This run uses the ASAP7 PDK with modified .lib files. The gates' delay, capacitance and power values were changed, so the results differ from those of the original ASAP7. The other PDK files (.lef, .gds, wire RC) are unchanged.

<file path="src/rtl/hub75_scan_if.sv">
// rtl/hub75_scan_if.sv - scan controller to row shifter handshake
// The scanner drives row/plane select and a start pulse; the shifter reports idle.
interface hub75_scan_if #(
  parameter int LOG_N_ROWS = 5,
  parameter int N_PLANES   = 8
);
  logic [LOG_N_ROWS-1:0] shift_row;
  logic [N_PLANES-1:0]   shift_plane;
  logic                  shift_go;
  logic                  shift_rdy;

  modport master (
    output shift_row,
    output shift_plane,
    output shift_go,
    input  shift_rdy
  );

  modport slave (
    input  shift_row,
    input  shift_plane,
    input  shift_go,
    output shift_rdy
  );
endinterface

</file>
<file path="src/rtl/hub75_scan.sv">
// rtl/hub75_scan.sv - HUB75 row/bit-plane scan sequencer with BCM display timer
// Shifting of the next plane overlaps the display of the current one.
module hub75_scan #(
  parameter int N_ROWS     = 32,
  parameter int N_PLANES   = 8,
  parameter int LOG_N_ROWS = $clog2(N_ROWS)
) (
  input  logic                  clk,
  input  logic                  rst,
  input  logic                  ctrl_run,
  input  logic [7:0]            cfg_base_len,
  output logic [LOG_N_ROWS-1:0] hub75_addr,
  output logic                  hub75_le,
  output logic                  hub75_blank,
  output logic                  frame_start,
  hub75_scan_if.master          shift
);
  localparam int PW = (N_PLANES > 1) ? $clog2(N_PLANES) : 1;
  localparam int TW = 8 + N_PLANES;

  typedef enum logic [2:0] {
    IDLE, GO, SHIFT, FLUSH, DWAIT, BLANK, LATCH, UNBLANK
  } state_t;

  state_t                state_q, state_d;
  logic [LOG_N_ROWS-1:0] row_q, row_d;
  logic [PW-1:0]         plane_q, plane_d;
  logic [1:0]            cnt_q, cnt_d;
  logic [TW-1:0]         timer_q, timer_d;
  logic [LOG_N_ROWS-1:0] addr_q, addr_d;

  logic          last_row;
  logic          last_plane;
  logic [7:0]    base_eff;
  logic [TW-1:0] on_time;
  logic          go;

  assign last_row   = (row_q == LOG_N_ROWS'(N_ROWS - 1));
  assign last_plane = (plane_q == PW'(N_PLANES - 1));
  assign base_eff   = (cfg_base_len == 8'd0) ? 8'd1 : cfg_base_len;
  assign on_time    = {{N_PLANES{1'b0}}, base_eff} << plane_q;

  always_comb begin
    state_d = state_q;
    row_d   = row_q;
    plane_d = plane_q;
    cnt_d   = cnt_q;
    addr_d  = addr_q;
    // The display timer free-runs down to zero regardless of FSM state.
    timer_d = (timer_q != '0) ? timer_q - TW'(1) : timer_q;
    case (state_q)
      IDLE: begin
        if (ctrl_run && shift.shift_rdy) begin
          state_d = GO;
          row_d   = '0;
          plane_d = '0;
        end
      end
      GO: begin
        if (shift.shift_rdy) begin
          state_d = SHIFT;
          cnt_d   = 2'd0;
        end
      end
      SHIFT: begin
        // shift_rdy may still read stale-high the cycle right after the go pulse.
        if (cnt_q == 2'd0) begin
          cnt_d = 2'd1;
        end else if (shift.shift_rdy) begin
          state_d = FLUSH;
          cnt_d   = 2'd0;
        end
      end
      FLUSH: begin
        if (cnt_q == 2'd3) state_d = DWAIT;
        else               cnt_d   = cnt_q + 2'd1;
      end
      DWAIT: begin
        if (timer_q == '0) begin
          state_d = BLANK;
          cnt_d   = 2'd0;
          addr_d  = row_q;
        end
      end
      BLANK: begin
        if (cnt_q == 2'd1) state_d = LATCH;
        else               cnt_d   = cnt_q + 2'd1;
      end
      LATCH: state_d = UNBLANK;
      UNBLANK: begin
        timer_d = on_time;
        if (last_plane) begin
          plane_d = '0;
          row_d   = last_row ? '0 : row_q + LOG_N_ROWS'(1);
        end else begin
          plane_d = plane_q + PW'(1);
        end
        state_d = (!ctrl_run && last_plane && last_row) ? IDLE : GO;
      end
      default: state_d = IDLE;
    endcase
  end

  always_ff @(posedge clk) begin
    if (rst) begin
      state_q <= IDLE;
      row_q   <= '0;
      plane_q <= '0;
      cnt_q   <= '0;
      timer_q <= '0;
      addr_q  <= '0;
    end else begin
      state_q <= state_d;
      row_q   <= row_d;
      plane_q <= plane_d;
      cnt_q   <= cnt_d;
      timer_q <= timer_d;
      addr_q  <= addr_d;
    end
  end

  assign go                = (state_q == GO) && shift.shift_rdy;
  assign shift.shift_go    = go;
  assign shift.shift_row   = row_q;
  assign shift.shift_plane = N_PLANES'(1) << plane_q;
  assign frame_start       = go && (row_q == '0) && (plane_q == '0);
  assign hub75_addr        = addr_q;
  assign hub75_le          = (state_q == LATCH);
  assign hub75_blank       = (state_q inside {IDLE, BLANK, LATCH, UNBLANK}) || (timer_q == '0);
endmodule

</file>
<file path="src/flat_wrapper.sv">
// flat-port wrapper written by rule: the top's interface ports become plain ports
module hub75_scan_flat 
#(
  parameter int N_ROWS     = 32,
  parameter int N_PLANES   = 8,
  parameter int LOG_N_ROWS = $clog2(N_ROWS)
)
  (clk, rst, ctrl_run, cfg_base_len, hub75_addr, hub75_le, hub75_blank, frame_start, shift_shift_row, shift_shift_plane, shift_shift_go, shift_shift_rdy);
  hub75_scan_if #(.LOG_N_ROWS(LOG_N_ROWS), .N_PLANES(N_PLANES)) shift_i ();
  input  logic clk;
  input  logic rst;
  input  logic ctrl_run;
  input  logic [7:0] cfg_base_len;
  output logic [LOG_N_ROWS-1:0] hub75_addr;
  output logic hub75_le;
  output logic hub75_blank;
  output logic frame_start;
  output wire logic [$bits(shift_i.shift_row)-1:0] shift_shift_row;
  output wire logic [$bits(shift_i.shift_plane)-1:0] shift_shift_plane;
  output wire logic [$bits(shift_i.shift_go)-1:0] shift_shift_go;
  input wire logic [$bits(shift_i.shift_rdy)-1:0] shift_shift_rdy;
  assign shift_shift_row = shift_i.shift_row;
  assign shift_shift_plane = shift_i.shift_plane;
  assign shift_shift_go = shift_i.shift_go;
  assign shift_i.shift_rdy = shift_shift_rdy;
  hub75_scan #(.N_ROWS(N_ROWS), .N_PLANES(N_PLANES), .LOG_N_ROWS(LOG_N_ROWS)) u_core (.clk(clk), .rst(rst), .ctrl_run(ctrl_run), .cfg_base_len(cfg_base_len), .hub75_addr(hub75_addr), .hub75_le(hub75_le), .hub75_blank(hub75_blank), .frame_start(frame_start), .shift(shift_i));
endmodule
</file>
<file path="config.mk">
export PLATFORM = asap7
export DESIGN_NAME = hub75_scan_flat
export DESIGN_NICKNAME = d
export VERILOG_FILES = /design/src/rtl/hub75_scan_if.sv /design/src/rtl/hub75_scan.sv /design/src/flat_wrapper.sv
export SDC_FILE = /design/constraint.sdc
export NUM_CORES = 1
export LEC_CHECK = 0
export ABC_AREA = 0
export BUFFER_PORTS_ARGS = -buffer_cell BUFx4_ASAP7_75t_R
export CAP_MARGIN = 25
export CORE_ASPECT_RATIO = 0.75
export CORE_UTILIZATION = 59
export CORNER = TC
export DETAILED_ROUTE_END_ITERATION = 16
export PLACE_DENSITY = 0.82
export SKIP_CTS_REPAIR_TIMING = 1
export SYNTH_ARGS = -nofsm -noshare
export SYNTH_HDL_FRONTEND = slang
export SYNTH_SLANG_ARGS = --single-unit
export TC_NLDM_LIB_FILES = /design/modified/asap7sc7p5t_AO_RVT_TT_nldm_211120.lib /design/modified/asap7sc7p5t_INVBUF_RVT_TT_nldm_220122.lib /design/modified/asap7sc7p5t_OA_RVT_TT_nldm_211120.lib /design/modified/asap7sc7p5t_SIMPLE_RVT_TT_nldm_211120.lib /design/modified/asap7sc7p5t_SEQ_RVT_TT_nldm_220123.lib
</file>
<file path="constraint.sdc">
# times in ps, capacitances in fF
create_clock -name clk -period 330 [get_ports clk]
set_input_delay 16.5 -clock clk [delete_from_list [all_inputs] [get_ports clk]]
set_output_delay 16.5 -clock clk [all_outputs]
set_load 5 [all_outputs]
</file>
<file path="asap7_excerpts/config.mk">
# Excerpt of asap7/config.mk
# A value set with ?= is a default, which the design's own settings replace.
export DONT_USE_CELLS          = *x1p*_ASAP7* *xp*_ASAP7*
export DONT_USE_CELLS          += SDF* ICG*
export IO_PLACER_H             ?= M4
export IO_PLACER_V             ?= M5
export PLACE_DENSITY ?= 0.60
export MIN_ROUTING_LAYER       ?= M2
export MIN_CLK_ROUTING_LAYER   ?= M4
export MAX_ROUTING_LAYER       ?= M7
</file>
<file path="asap7_excerpts/tech.lef">
# Excerpt of asap7/lef/asap7_tech_1x_201209.lef
LAYER M1
  TYPE ROUTING ;
  DIRECTION VERTICAL ;
  PITCH 0.036 ;
  WIDTH 0.018 ;
END M1
LAYER M2
  TYPE ROUTING ;
  DIRECTION HORIZONTAL ;
  WIDTH 0.018 ;
  PITCH 0.045 0.036 ;
END M2
LAYER M3
  TYPE ROUTING ;
  DIRECTION VERTICAL ;
  PITCH 0.036 ;
  WIDTH 0.018 ;
END M3
LAYER M4
  TYPE ROUTING ;
  DIRECTION HORIZONTAL ;
  PITCH 0.048 ;
  WIDTH 0.024 ;
END M4
LAYER M5
  TYPE ROUTING ;
  DIRECTION VERTICAL ;
  PITCH 0.048 ;
  WIDTH 0.024 ;
END M5
LAYER M6
  TYPE ROUTING ;
  DIRECTION HORIZONTAL ;
  PITCH 0.064 ;
  WIDTH 0.032 ;
END M6
LAYER M7
  TYPE ROUTING ;
  DIRECTION VERTICAL ;
  PITCH 0.064 ;
  WIDTH 0.032 ;
  TYPE ROUTING ;
  DIRECTION VERTICAL ;
END M7
# Excerpt of asap7/lef/asap7sc7p5t_28_R_1x_220121a.lef
SITE asap7sc7p5t
  CLASS CORE ;
  SIZE 0.054 BY 0.270 ;
END asap7sc7p5t
</file>
<file path="asap7_excerpts/setRC.tcl">
# Excerpt of asap7/setRC.tcl
# kohm/um and fF/um, for estimates until the routed wires are extracted.
set_layer_rc -layer M2 -resistance 4.62311E-02 -capacitance 1.84542E-01
set_layer_rc -layer M3 -resistance 3.63251E-02 -capacitance 1.53955E-01
set_layer_rc -layer M4 -resistance 2.03083E-02 -capacitance 1.89434E-01
set_layer_rc -layer M5 -resistance 1.93005E-02 -capacitance 1.71593E-01
set_layer_rc -layer M6 -resistance 1.18619E-02 -capacitance 1.76146E-01
set_layer_rc -layer M7 -resistance 1.25311E-02 -capacitance 1.47030E-01
set_wire_rc -signal -resistance 3.23151E-02 -capacitance 1.73323E-01
set_wire_rc -clock -resistance 5.13971E-02 -capacitance 1.44549E-01
</file>
<file path="asap7_excerpts/modified/cells.lib">
/* Modified .lib (not the original ASAP7 values) */
/* Excerpt of the modified library that the flow read. Cells: for some kinds of gate, the type with
   the most total area after synthesis (run 1). It also covers part of the worst setup path after
   synthesis (run 1). Some of that path's arcs have their delay table, with only the index points
   near the path's slews and loads. Further tables are examples, with their first few index points
   only. Units and nominal conditions, the same in each file, are given once. Other cells,
   attributes and tables are omitted. */
/* /design/modified/asap7sc7p5t_AO_RVT_TT_nldm_211120.lib (modified) */
library (asap7sc7p5t_AO_RVT_TT_nldm_211120) {
  delay_model : table_lookup;
  capacitive_load_unit (1,ff);
  leakage_power_unit : "1pW";
  time_unit : "1ps";
  voltage_unit : "1V";
  nom_voltage : 0.7;
  lu_table_template (delay_template_7x7_x1) {
    variable_1 : input_net_transition;
    variable_2 : total_output_net_capacitance;
  }
  cell (AO21x1_ASAP7_75t_R) {
    area : 0.08748;
    leakage_power () {
      value : 93.4264;
    }
    pin (Y) {
      direction : output;
      function : "(A1 * A2) + (B)";
      timing () {
        related_pin : "A1";
        timing_sense : positive_unate;
        timing_type : combinational;
        cell_rise (delay_template_7x7_x1) {
          index_1 ("5, 10");
          index_2 ("0.72, 1.44");
          values ( \
            "11.2751, 13.4881", \
            "12.0243, 14.2362" \
          );
        }
      }
    }
    pin (A1) {
      direction : input;
      capacitance : 0.589387;
    }
    pin (A2) {
      direction : input;
      capacitance : 0.604221;
    }
    pin (B) {
      direction : input;
      capacitance : 0.604981;
    }
  }
}
/* /design/modified/asap7sc7p5t_INVBUF_RVT_TT_nldm_220122.lib (modified) */
library (asap7sc7p5t_INVBUF_RVT_TT_nldm_211120) {
  lu_table_template (delay_template_7x7_x1) {
    variable_1 : input_net_transition;
    variable_2 : total_output_net_capacitance;
  }
  cell (BUFx2_ASAP7_75t_R) {
    area : 0.0729;
    leakage_power () {
      value : 69.5773;
    }
    pin (Y) {
      direction : output;
      function : "A";
    }
    pin (A) {
      direction : input;
      capacitance : 0.464823;
    }
  }
  cell (BUFx6f_ASAP7_75t_R) {
    area : 0.1458;
    pin (Y) {
      direction : output;
      function : "A";
      timing () {
        related_pin : "A";
        timing_sense : positive_unate;
        timing_type : combinational;
        cell_rise (delay_template_7x7_x1) {
          index_1 ("10, 20, 40");
          index_2 ("2.88, 5.76");
          values ( \
            "15.4347, 17.7062", \
            "18.542, 20.8043", \
            "23.2277, 25.5593" \
          );
        }
      }
    }
    pin (A) {
      direction : input;
      capacitance : 1.0465;
    }
  }
  cell (INVx1_ASAP7_75t_R) {
    area : 0.04374;
    leakage_power () {
      value : 25.0678;
    }
    pin (Y) {
      direction : output;
      function : "!A";
      timing () {
        related_pin : "A";
        timing_sense : negative_unate;
        timing_type : combinational;
        cell_rise (delay_template_7x7_x1) {
          index_1 ("5, 10");
          index_2 ("0.72, 1.44");
          values ( \
            "4.42058, 6.2984", \
            "5.56759, 7.43418" \
          );
        }
      }
    }
    pin (A) {
      direction : input;
      capacitance : 0.502142;
    }
  }
}
/* /design/modified/asap7sc7p5t_OA_RVT_TT_nldm_211120.lib (modified) */
library (asap7sc7p5t_OA_RVT_TT_nldm_211120) {
  lu_table_template (delay_template_7x7_x1) {
    variable_1 : input_net_transition;
    variable_2 : total_output_net_capacitance;
  }
  power_lut_template (power_template_7x7_x1) {
    variable_1 : input_transition_time;
    variable_2 : total_output_net_capacitance;
  }
  cell (OA21x2_ASAP7_75t_R) {
    area : 0.10206;
    leakage_power () {
      value : 106.693;
    }
    pin (Y) {
      direction : output;
      function : "(A1 * B) + (A2 * B)";
      timing () {
        related_pin : "A1";
        timing_sense : positive_unate;
        timing_type : combinational;
        cell_fall (delay_template_7x7_x1) {
          index_1 ("10, 20, 40");
          index_2 ("2.88, 5.76");
          values ( \
            "29.4514, 35.3682", \
            "32.0465, 37.9669", \
            "36.8077, 42.7703" \
          );
        }
      }
      internal_power () {
        related_pin : "B";
        when : "(!A1 * A2)";
        rise_power (power_template_7x7_x1) {
          index_1 ("5, 10, 20");
          index_2 ("1.44, 2.88");
          values ( \
            "0.139022, 0.14574", \
            "0.136058, 0.142574", \
            "0.132709, 0.135725" \
          );
        }
      }
    }
    pin (A1) {
      direction : input;
      capacitance : 0.621246;
    }
    pin (A2) {
      direction : input;
      capacitance : 0.655078;
    }
    pin (B) {
      direction : input;
      capacitance : 0.641372;
    }
  }
}
/* /design/modified/asap7sc7p5t_SIMPLE_RVT_TT_nldm_211120.lib (modified) */
library (asap7sc7p5t_SIMPLE_RVT_TT_nldm_211120) {
  lu_table_template (delay_template_7x7_x1) {
    variable_1 : input_net_transition;
    variable_2 : total_output_net_capacitance;
  }
  power_lut_template (power_template_7x7_x1) {
    variable_1 : input_transition_time;
    variable_2 : total_output_net_capacitance;
  }
  cell (AND3x1_ASAP7_75t_R) {
    area : 0.08748;
    leakage_power () {
      value : 76.5776;
    }
    pin (Y) {
      direction : output;
      function : "(A * B * C)";
    }
    pin (A) {
      direction : input;
      capacitance : 0.566165;
    }
    pin (B) {
      direction : input;
      capacitance : 0.530894;
    }
    pin (C) {
      direction : input;
      capacitance : 0.530198;
    }
  }
  cell (AND5x2_ASAP7_75t_R) {
    area : 0.2916;
    pin (Y) {
      direction : output;
      function : "(A * B * C * D * E)";
      timing () {
        related_pin : "A";
        timing_sense : positive_unate;
        timing_type : combinational;
        cell_rise (delay_template_7x7_x1) {
          index_1 ("40, 80, 160");
          index_2 ("5.76, 11.52");
          values ( \
            "55.1047, 69.6699", \
            "63.0711, 78.0514", \
            "74.019, 88.6173" \
          );
        }
      }
    }
    pin (A) {
      direction : input;
      capacitance : 0.957518;
    }
    pin (B) {
      direction : input;
      capacitance : 0.911012;
    }
    pin (C) {
      direction : input;
      capacitance : 0.938705;
    }
    pin (D) {
      direction : input;
      capacitance : 0.909713;
    }
    pin (E) {
      direction : input;
      capacitance : 0.897537;
    }
  }
  cell (MAJx2_ASAP7_75t_R) {
    area : 0.13122;
    leakage_power () {
      value : 176.977;
    }
    pin (Y) {
      direction : output;
      function : "(A * B) + (A * C) + (B * C)";
      timing () {
        related_pin : "A";
        timing_sense : positive_unate;
        timing_type : combinational;
        cell_rise (delay_template_7x7_x1) {
          index_1 ("5, 10");
          index_2 ("1.44, 2.88, 5.76");
          values ( \
            "17.8813, 21.0543, 26.4418", \
            "19.0985, 22.2652, 27.6524" \
          );
        }
      }
    }
    pin (A) {
      direction : input;
      capacitance : 0.693237;
    }
    pin (B) {
      direction : input;
      capacitance : 1.30814;
    }
    pin (C) {
      direction : input;
      capacitance : 1.11245;
    }
  }
  cell (NAND2x1_ASAP7_75t_R) {
    area : 0.08748;
    leakage_power () {
      value : 61.1278;
    }
    pin (Y) {
      direction : output;
      function : "(!A) + (!B)";
      timing () {
        related_pin : "B";
        timing_sense : negative_unate;
        timing_type : combinational;
        cell_fall (delay_template_7x7_x1) {
          index_1 ("10, 20, 40, 80");
          index_2 ("0.72, 1.44, 2.88");
          values ( \
            "7.32936, 9.24705, 12.9731", \
            "9.19422, 11.7979, 15.9711", \
            "11.6133, 15.2093, 20.8504", \
            "14.383, 19.2491, 27.0184" \
          );
        }
      }
      internal_power () {
        related_pin : "B";
        rise_power (power_template_7x7_x1) {
          index_1 ("5, 10, 20");
          index_2 ("0.72, 1.44");
          values ( \
            "0.11052, 0.114917", \
            "0.106172, 0.109617", \
            "0.101871, 0.104492" \
          );
        }
      }
    }
    pin (A) {
      direction : input;
      capacitance : 1.02979;
    }
    pin (B) {
      direction : input;
      capacitance : 1.02994;
    }
  }
  cell (NOR2x1_ASAP7_75t_R) {
    area : 0.08748;
    leakage_power () {
      value : 61.5471;
    }
    pin (Y) {
      direction : output;
      function : "(!A * !B)";
      timing () {
        related_pin : "A";
        timing_sense : negative_unate;
        timing_type : combinational;
        cell_rise (delay_template_7x7_x1) {
          index_1 ("5, 10, 20");
          index_2 ("0.72, 1.44, 2.88");
          values ( \
            "5.7926, 7.54369, 10.9934", \
            "6.73104, 8.49596, 11.9636", \
            "8.22103, 10.1849, 13.6711" \
          );
        }
      }
    }
    pin (A) {
      direction : input;
      capacitance : 0.851156;
    }
    pin (B) {
      direction : input;
      capacitance : 0.864603;
    }
  }
  cell (OR3x1_ASAP7_75t_R) {
    area : 0.08748;
    leakage_power () {
      value : 42.4782;
    }
    pin (Y) {
      direction : output;
      function : "(A) + (B) + (C)";
      timing () {
        related_pin : "A";
        timing_sense : positive_unate;
        timing_type : combinational;
        cell_rise (delay_template_7x7_x1) {
          index_1 ("5, 10, 20");
          index_2 ("0.72, 1.44");
          values ( \
            "13.3047, 16.365", \
            "14.9804, 18.0349", \
            "17.8554, 20.9173" \
          );
        }
      }
    }
    pin (A) {
      direction : input;
      capacitance : 0.692066;
    }
    pin (B) {
      direction : input;
      capacitance : 0.647083;
    }
    pin (C) {
      direction : input;
      capacitance : 0.647417;
    }
  }
  cell (XNOR2x2_ASAP7_75t_R) {
    area : 0.16038;
    leakage_power () {
      value : 104.076;
    }
    pin (Y) {
      direction : output;
      function : "(A * B) + (!A * !B)";
      timing () {
        related_pin : "A";
        timing_sense : positive_unate;
        timing_type : combinational;
        when : "B";
        cell_rise (delay_template_7x7_x1) {
          index_1 ("5, 10");
          index_2 ("1.44, 2.88, 5.76");
          values ( \
            "22.3441, 26.115, 32.5908", \
            "23.5222, 27.2926, 33.7697" \
          );
        }
      }
    }
    pin (A) {
      direction : input;
      capacitance : 0.81703;
    }
    pin (B) {
      direction : input;
      capacitance : 0.789892;
    }
  }
}
/* /design/modified/asap7sc7p5t_SEQ_RVT_TT_nldm_220123.lib (modified) */
library (asap7sc7p5t_SEQ_RVT_TT_nldm_220123) {
  lu_table_template (delay_template_7x7) {
    variable_1 : input_net_transition;
    variable_2 : total_output_net_capacitance;
  }
  power_lut_template (passive_power_template_7x1) {
    variable_1 : input_transition_time;
  }
  cell (DFFHQNx1_ASAP7_75t_R) {
    area : 0.2916;
    leakage_power () {
      value : 165.411;
    }
    pin (QN) {
      direction : output;
      function : "IQN";
      timing () {
        related_pin : "CLK";
        timing_sense : non_unate;
        timing_type : rising_edge;
        cell_rise (delay_template_7x7) {
          index_1 ("5, 10");
          index_2 ("2.88, 5.76");
          values ( \
            "54.9193, 67.1623", \
            "56.5136, 68.7549" \
          );
        }
      }
    }
    pin (CLK) {
      direction : input;
      capacitance : 0.389284;
      internal_power () {
        when : "(!D * !QN)";
        fall_power (passive_power_template_7x1) {
          index_1 ("5, 10, 20");
          values ( \
            "0.355779, 0.353651, 0.349994" \
          );
        }
      }
    }
    pin (D) {
      direction : input;
      capacitance : 0.458234;
    }
    ff (IQN,IQNN) {
      clocked_on : "CLK";
      next_state : "!D";
    }
  }
}
</file>
Results with the modified .lib:
**Word-level counts from Yosys, hierarchy flattened**

Index checks and enable logic that the tools add are counted.
Widths: inputs -> output; s select.

- Bits in registers: 34
- Bits of input ports: 12
- Output and inout bits: 22
- Logic and storage cells: 82

- Add/sub/neg operators: 4
- Equality and inequality tests: 21
- Shift operators: 2
- Mux-type cells: 25
- Reductions and logical operators: 24

Operators by type and width:

| cell | number |
|---|---|
| $mux 16 | 2 |
| $mux 3 | 9 |
| $pmux 3 s8 | 1 |
| $logic_not 16->1 | 1 |
| $reduce_bool 16->1 | 1 |
| $shl 8x3->16 | 1 |
| $sub 16x1->16 const B | 1 |
| $eq 3x3->1 const B | 5 |
| $mux 5 | 3 |
| $mux 2 | 5 |
| $ne 2x1->1 const B | 5 |
| $ne 2x2->1 const B | 5 |
| $pmux 2 s5 | 1 |
| $pmux 5 s2 | 1 |
| $logic_not 8->1 | 1 |
| $mux 8 | 1 |
| $shl 1x3->8 const A | 1 |
| $reduce_and 7->1 | 1 |
| $eq 3x2->1 const B | 2 |
| $logic_and 1x1->1 | 6 |
| $logic_not 3->1 | 2 |
| $pmux 3 s2 | 1 |
| $add 5x1->5 const B | 1 |
| $eq 5x5->1 const B | 1 |
| 16 further kinds | 18 |

**Depth between registers and ports, before layout**

Gate-level depths: netlist (run 1).

- Word-level depth: 5
- Gate-level depth with buffers: 7
- Depth with buffers taken out: 6

**Worst setup path after synthesis (run 1)**

OpenSTA, ideal clock, no wires.

- Path type: reg-to-reg
- From: register u_core.timer_q[0]
- To: register u_core.timer_q[11]
- Setup time: 6.2 ps
- Data arrival time: 262.5 ps
- Data required time: 323.8 ps
- Path slack: 61.3 ps
- Cell stages (with the launch flop): 7
- Path buffers: 1
- Clock period less this slack: 268.7 ps
- Cell sequence: DFFHQNx1 > AND5x2 > BUFx6f > AND4x2 > NAND2x1 > OA21x2 > OA211x2

- Cells in the longest elaborated chain, start to end: 3
- Elaborated cells between the ends (all ways): 5
- Those cells by class: add/sub (1); mux (2); reduce/logical (2)

Ends and longest elaborated chain:

| item | line | source |
|---|---|---|
| start, declared | hub75_scan.sv:29 | `logic [TW-1:0] timer_q, timer_d;` |
| start signal, assigned | hub75_scan.sv:117 | `timer_q <= timer_d;` |
| $sub 16x1->16 | hub75_scan.sv:50 | `timer_d = (timer_q != '0) ? timer_q - TW'(1) : timer_q;` |
| $mux 16 | hub75_scan.sv:50 |  |
| $mux 16 | hub75_scan.sv:51 | `case (state_q)` |

Parallel ways exist; a longest one is shown, timed or not. The select of a mux whose other input is x is not followed.
A chain may end at the register's enable or synchronous reset.

**Worst setup path after layout (run 1)**

- From: register u_core.timer_q[0]
- To: register u_core.addr_q[0], in the netlist u_core.hub75_addr[0]

- Cells in the longest elaborated chain, start to end: 2

Ends and longest elaborated chain:

| item | line | source |
|---|---|---|
| $logic_not 16->1 | hub75_scan.sv:79 | `if (timer_q == '0) begin` |
| $reduce_and 2->1 (no source line) | n/a |  |
| end signal, assigned | hub75_scan.sv:118 | `addr_q <= addr_d;` |
| end, declared | hub75_scan.sv:30 | `logic [LOG_N_ROWS-1:0] addr_q, addr_d;` |

Every way passes these cells.

**The excerpt's cells in the synthesized netlist (run 1)**

Cells by type:

| library cell | number | area (um^2) |
|---|---|---|
| DFFHQNx1 | 34 | 9.914 |
| OA21x2 | 25 | 2.552 |
| NAND2x1 | 26 | 2.274 |
| BUFx2 | 23 | 1.677 |
| AND3x1 | 19 | 1.662 |
| OR3x1 | 18 | 1.575 |
| INVx1 | 35 | 1.531 |
| AO21x1 | 16 | 1.400 |
| NOR2x1 | 13 | 1.137 |
| XNOR2x2 | 5 | 0.802 |
| AND5x2 | 2 | 0.583 |
| BUFx6f | 2 | 0.292 |
| MAJx2 | 1 | 0.131 |
| other types (21) | 94 | 11.256 |
| total | 313 | 36.785 |

**Slew, load and delay along the worst setup path after synthesis (run 1)**

OpenSTA, ideal clock, no wires.

- Path type: reg-to-reg
- Launch clock arrival: 0.0 ps

Arc by arc:

| library cell | timing arc | edge in and out | input transition (ps) | fanout | load capacitance (fF) | arc delay (ps) | output arrival (ps) |
|---|---|---|---|---|---|---|---|
| DFFHQNx1 | CLK -> QN | rise -> rise | 0.0 | 5 | 4.09 | 58.4 | 58.4 |
| AND5x2 | A -> Y | rise -> rise | 43.3 | 2 | 1.96 | 46.1 | 104.6 |
| BUFx6f | A -> Y | rise -> rise | 21.5 | 10 | 5.30 | 20.8 | 125.4 |
| AND4x2 | B -> Y | rise -> rise | 11.6 | 4 | 3.26 | 46.0 | 171.4 |
| NAND2x1 | B -> Y | rise -> fall | 27.9 | 2 | 1.58 | 13.6 | 185.0 |
| OA21x2 | A1 -> Y | fall -> fall | 16.0 | 10 | 5.03 | 35.4 | 220.4 |
| OA211x2 | C -> Y | fall -> fall | 24.0 | 1 | 0.46 | 42.1 | 262.5 |

- Data arrival time: 262.5 ps
- Data required time: 323.8 ps
- Path slack: 61.3 ps

Results with the modified .lib:
==> metrics.txt, run 1 <==
status=complete, no violations; first-pass iteration count of the detailed router=6; die area=98.25 µm²; Reg area=9.914 µm²; IO Count=34; CP arrival=346 ps; Peak Freq=3.282 GHz; vias in the first global route=2550; Inst Count DP=380; CTS Buffer Depth=2; fillers=330; Final Hold Fails=0; count leader, synth=INVx1; CTS tree=done; maximum VDD drop=3744 µV; post-detail-place hpwl=541.6 µm; CTS root buf=BUFx2; CP most frequent cell=AND5x2; startpoint types=flip-flop; Async S/R FF share, synth=0%; total internal power=0.2607 mW; Post-Syn Area per Cell=0.1175 µm²; Clock power frac=15.6%; Largest stage delay, worst path=69 ps; Final Skew=6.251 ps; final-report setup violation count=0; RSZ-0062 raised after global routing=false; Sink Count=34; delay-heaviest family, CP=simple AND/OR/NAND/NOR gates; crit share post-route=92.34%; area leader, netlist=DFFHQNx1; Worst-Margin Slew=100.3 ps; Reg2Reg Setup Slack=25 ps; Power Dens Cells=10680 nW/µm²; core area=61.24 µm²; combinational power share=53.5%; Initial Utilization=60.07%; PortBufs=33; global-route wire length before repair=1.150 mm; total negative slack=0 ps; # nets final=350; Area Overhead vs Synth=12.49%; routed len/inst=1.815 µm; # DRC=0; R2R cell count=6; design area=41.38 µm²; Crit. End Element=flip-flop; critical path startpoint=u_core.timer_q[0]$_SDFFE_PP0P_; sw frac=40.98%; Fin Hold WS=3.209 ps; syn nets=325; grt total ovfl=0; post-synthesis sequential area ratio=26.95%; sequential share of power=30.9%; worst setup path endpoint=u_core.hub75_addr[0]$_SDFFE_PP0P_; Vias=2905; Post-Syn Area=36.79 µm²; Main synth FF type=DFFHQNx1; Crit Reg-Reg Startpoint=u_core.timer_q[0]$_SDFFE_PP0P_; switching power=0.1811 mW; Yosys top cell area share=26.95%; crit path time final=304.7 ps; HP Class=in -> reg; Post-synth top cells=INVx1 (35), DFFHQNx1 (34), NAND2x1 (26); std cell rows=25; DRT iter0 DRCs=72; Total GRT Usage=8.961%; Total Power=0.4418 mW; P_leak=25.69 nW; Die Width=11.12 µm; Worst Path Buf+Inv=1; proportion of layout cells with a drive suffix above 1=36.58%; Cell Area, Placed=40.49 µm²; slowest stage cell, crit path=DFFHQNx1; Max Cap Viol=0; CTS buffer count=5; Yosys warnings=1; Multi-input gate area=23.37 µm²; Die H=8.838 µm; antenna viol nets, final=0; top post-synthesis cells by area=DFFHQNx1 (27%), OA21x2 (6.9%), NAND2x1 (6.2%); RD Place Congestion=0.5732; Crit path required time=371 ps; crit-path cells=AND5x2 > AND5x2 > AND4x1 > BUFx3 > NAND2x1 > OA211x2; Vias/cell=7.468; Cells after Synth=313; drt total wl=706 µm; Worst-Skew Late Latency=47 ps; CTS clk-pin slew, worst paths=30 ps; crit path kind=reg -> reg; H-tree levels=2; Crit path depth=6; diode count=0; Synth cell types=34; Crit Path Max Fanout=11; Non-Filler Instances=389; reg2reg end=u_core.hub75_addr[0]$_SDFFE_PP0P_; Slew Limit Fails=0; pin count of the biggest net entering global routing=27; Yosys reg bits=34; Slew HR=68.66%
-- tightest hold or removal path: stages --
cell	delay, ps
BUFx2	12
BUFx4	28
AOI21x1	7
-- power by group through the flow --
stage	Combinational (mW)	Clock, mW	Sequential [mW]
after floorplan	0.222	0	0.131
after global placement	0.232	0	0.139
after detailed placement	0.233	0	0.139
after CTS	0.235	0.0689	0.136
after global routing	0.246	0.0716	0.139
final	0.236	0.0687	0.137
-- state kept, by name, indices dropped and copies added (netlist names) --
name	count
u_core.cnt_q	2
u_core.hub75_addr	5
u_core.plane_q	3
u_core.shift.shift_row	5
u_core.state_q	3
u_core.timer_q	16
-- final cells by class --
type	instances	area share [%]
clock buffer	8	1.973
tap	50	3.524
timing repair buffer	43	10.36
sequential	34	23.96
inverter	35	3.700
multi-input combinational	219	56.48
-- through the flow --
step | setup slack (ps) | util [%]
5_1_grt | 19.08 | 67.57
6_report | 25.29 | 67.57
4_1_cts | 27.68 | 67.45
3_5_place_dp | 34.78 | 66.12
2_1_floorplan | 61.28 | -
3_3_place_gp | 39.80 | 66.12
-- cells by family after synthesis --
group / synth area share (%)
and+or+nand+nor: 30.08
xor gates and xnor gates: 3.052
adders and majority gates: 0.3567
AOI/OAI and AO/OA: 30.04
buffers and inverters: 9.512
DFF: 26.95
-- worst min-delay path by stage --
stage	start	endpoint	cells past startpoint
4_1_cts	rst	u_core.plane_q[0]$_SDFFE_PP0P_	2
2_1_floorplan	cfg_base_len[7]	u_core.timer_q[14]$_SDFFE_PP0P_	2
5_1_grt	rst	u_core.cnt_q[1]$_SDFFE_PP0P_	3
6_report	rst	u_core.shift.shift_row[4]$_SDFFE_PP0P_	3
3_3_place_gp	u_core.timer_q[15]$_SDFFE_PP0P_	u_core.timer_q[15]$_SDFFE_PP0P_	1
3_5_place_dp	u_core.timer_q[15]$_SDFFE_PP0P_	u_core.timer_q[15]$_SDFFE_PP0P_	1
-- per-layer routing --
| layer | track usage, % | vias to the layer above | wire length, µm |
|---|---|---|---|
| M7 | 0 | - | 0 |
| M6 | 0 | 0 | 0 |
| M5 | 2.483 | 0 | 21 |
| M4 | 3.174 | 23 | 92 |
| M3 | 14.70 | 197 | 291 |
| M2 | 23.48 | 1523 | 300 |
| M1 | - | 1162 | - |
-- layout by cell type (no fill, tap or decap), types with 4 or more instances in the layout --
cell type,Yosys,routed
DFFHQNx1,34,34
AOI21x1,8,8
OA211x2,19,19
INVx1,35,35
NAND2x1,26,26
OAI21x1,7,7
OR4x1,7,7
NOR2x1,13,13
BUFx2,23,7
AOI211x1,5,5
AO21x1,16,16
BUFx4,0,33
BUFx3,0,8
OA21x2,25,25
OR3x1,18,18
AND4x1,12,12
AO221x1,4,4
XNOR2x2,5,5
AND3x1,19,19
AND2x2,13,13
Note: power is estimated with default switching activity, not from simulation.
==> run 2, diff against run 1 <==
--- a/config.mk
+++ b/config.mk
@@ -13,6 +13,7 @@
 export CORNER = TC
 export DETAILED_ROUTE_END_ITERATION = 16
 export PLACE_DENSITY = 0.82
+export REMOVE_ABC_BUFFERS = 1
 export SKIP_CTS_REPAIR_TIMING = 1
 export SYNTH_ARGS = -nofsm -noshare
 export SYNTH_HDL_FRONTEND = slang
Results with the modified .lib:
==> metrics.txt, run 2 (synthesis gave the netlist of run 1 again) <==
CTS clk-pin slew, worst paths=31 ps (was 30 ps); Slew Limit Fails=0 (unchanged); post-detail-place hpwl=541.4 µm (was 541.6 µm); Peak Freq=3.294 GHz (was 3.282 GHz); std cell rows=25 (unchanged); drt total wl=715 µm (was 706 µm); maximum VDD drop=3598 µV (was 3744 µV); Final Hold Fails=0 (unchanged); CTS Buffer Depth=2 (unchanged); final-report setup violation count=0 (unchanged); total negative slack=0 ps (unchanged); die area=98.25 µm² (unchanged); startpoint types=flip-flop (unchanged); PortBufs=33 (unchanged); Initial Utilization=60.07% (unchanged); Die Width=11.12 µm (unchanged); CTS root buf=BUFx2 (unchanged); Power Dens Cells=10670 nW/µm² (was 10680 nW/µm²); IO Count=34 (unchanged); Area Overhead vs Synth=13.16% (was 12.49%); most common cell after layout, fill and taps aside=INVx1 (unchanged); vias in the first global route=2573 (was 2550); Reg area=9.914 µm² (unchanged); Crit Path Max Fanout=11 (unchanged); # nets final=353 (was 350); Crit path required time=374 ps (was 371 ps); crit path time final=303.6 ps (was 304.7 ps); Sink Count=34 (unchanged); Die H=8.838 µm (unchanged); CP arrival=347 ps (was 346 ps); Vias=2940 (was 2905); Max Cap Viol=0 (unchanged); DRT iter0 DRCs=79 (was 72); final core utilization=67.98% (was 67.57%); routed len/inst=1.824 µm (was 1.815 µm); Slew HR=68.64% (was 68.66%); crit path kind=reg -> reg (unchanged); first-pass iteration count of the detailed router=4 (was 6); Worst-Skew Late Latency=48 ps (was 47 ps); max FFs per register=16 (unchanged); P_leak=25.88 nW (was 25.69 nW); pin count of the biggest net entering global routing=22 (was 27); fillers=350 (was 330); RSZ-0062 raised after global routing=false (unchanged); Total GRT Usage=9.018% (was 8.961%); Vias/cell=7.500 (was 7.468); core area=61.24 µm² (unchanged); # DRC=0 (unchanged); antenna viol nets, final=0 (unchanged); diode count=0 (unchanged); global-route wire length before repair=1.155 mm (was 1.150 mm); crit share post-route=92.00% (was 92.34%); Multi-input gate area=23.37 µm² (unchanged); proportion of layout cells with a drive suffix above 1=37.13% (was 36.58%); CTS tree=done (unchanged); Final Skew=5.678 ps (was 6.251 ps); HP Class=in -> reg (unchanged); H-tree levels=2 (unchanged); grt total ovfl=0 (unchanged); RD Place Congestion=0.5722 (was 0.5732); Worst-Margin Slew=100.4 ps (was 100.3 ps); status=complete, no violations (unchanged); Crit. End Element=flip-flop (unchanged); Biggest register=u_core.timer_q (unchanged); CTS buffer count=5 (unchanged); most frequent cells in the layout=INVx1 (35), DFFHQNx1 (34), BUFx4 (33) (unchanged)
## run 2: through the flow
stage | hold WS [ps] | power [mW] | instance area [µm²] | worst slack (ps) | cells
6_report | 12.73 | 0.4443 | 41.63 | 26.40 | 392
5_1_grt | 11.84 | 0.4608 | 41.63 | 18.98 | 392
4_1_cts | -14.40 | 0.4413 | 41.41 | 28.61 | 389
3_5_place_dp | 41.78 | 0.3735 | 40.58 | 35.03 | 381
3_3_place_gp | 41.88 | 0.3710 | 40.58 | 39.24 | 381
2_1_floorplan | 10.07 | 0.3437 | 34.82 | 23.80 | 288
## run 2: worst max-delay path, stage by stage (launching register included)
cell,delay (ps)
DFFHQNx1,69
AND5x2,62
AND5x2,57
AND4x1,37
BUFx3,28
NAND2x1,9
OA211x2,36
## run 2: final timing paths
check,startpoint,to,slack [ps],cells after the start
max,u_core.timer_q[0]$_SDFFE_PP0P_,u_core.hub75_addr[3]$_SDFFE_PP0P_,26,6
min,rst,u_core.state_q[0]$_SDFFE_PP0P_,13,4
max reg2reg,u_core.timer_q[0]$_SDFFE_PP0P_,u_core.hub75_addr[3]$_SDFFE_PP0P_,26,6
min reg2reg,u_core.timer_q[15]$_SDFFE_PP0P_,u_core.timer_q[15]$_SDFFE_PP0P_,43,1
## run 2: cell type report
type	count	area share (%)
flip-flops and latches	34	23.82
well taps	50	3.503
repair buffers	46	10.86
clock buffers	7	1.786
multi-input cells	219	56.15
inverters	35	3.678
clock inverters	1	0.2102
## run 2: power by group
group | internal (mW) | switching (mW) | total [mW]
Sequential | 0.106 | 0.0310 | 0.137
Clock | 0.0312 | 0.0387 | 0.0699
Combinational | 0.123 | 0.115 | 0.238
## run 2: per-layer routing
layer,vias up,wire (µm),GRT usage [%]
M1,1168,-,-
M2,1564,299,23.02
M3,181,307,15.51
M4,27,87,2.597
M5,0,21,2.875
M6,0,0,0
M7,-,0,0
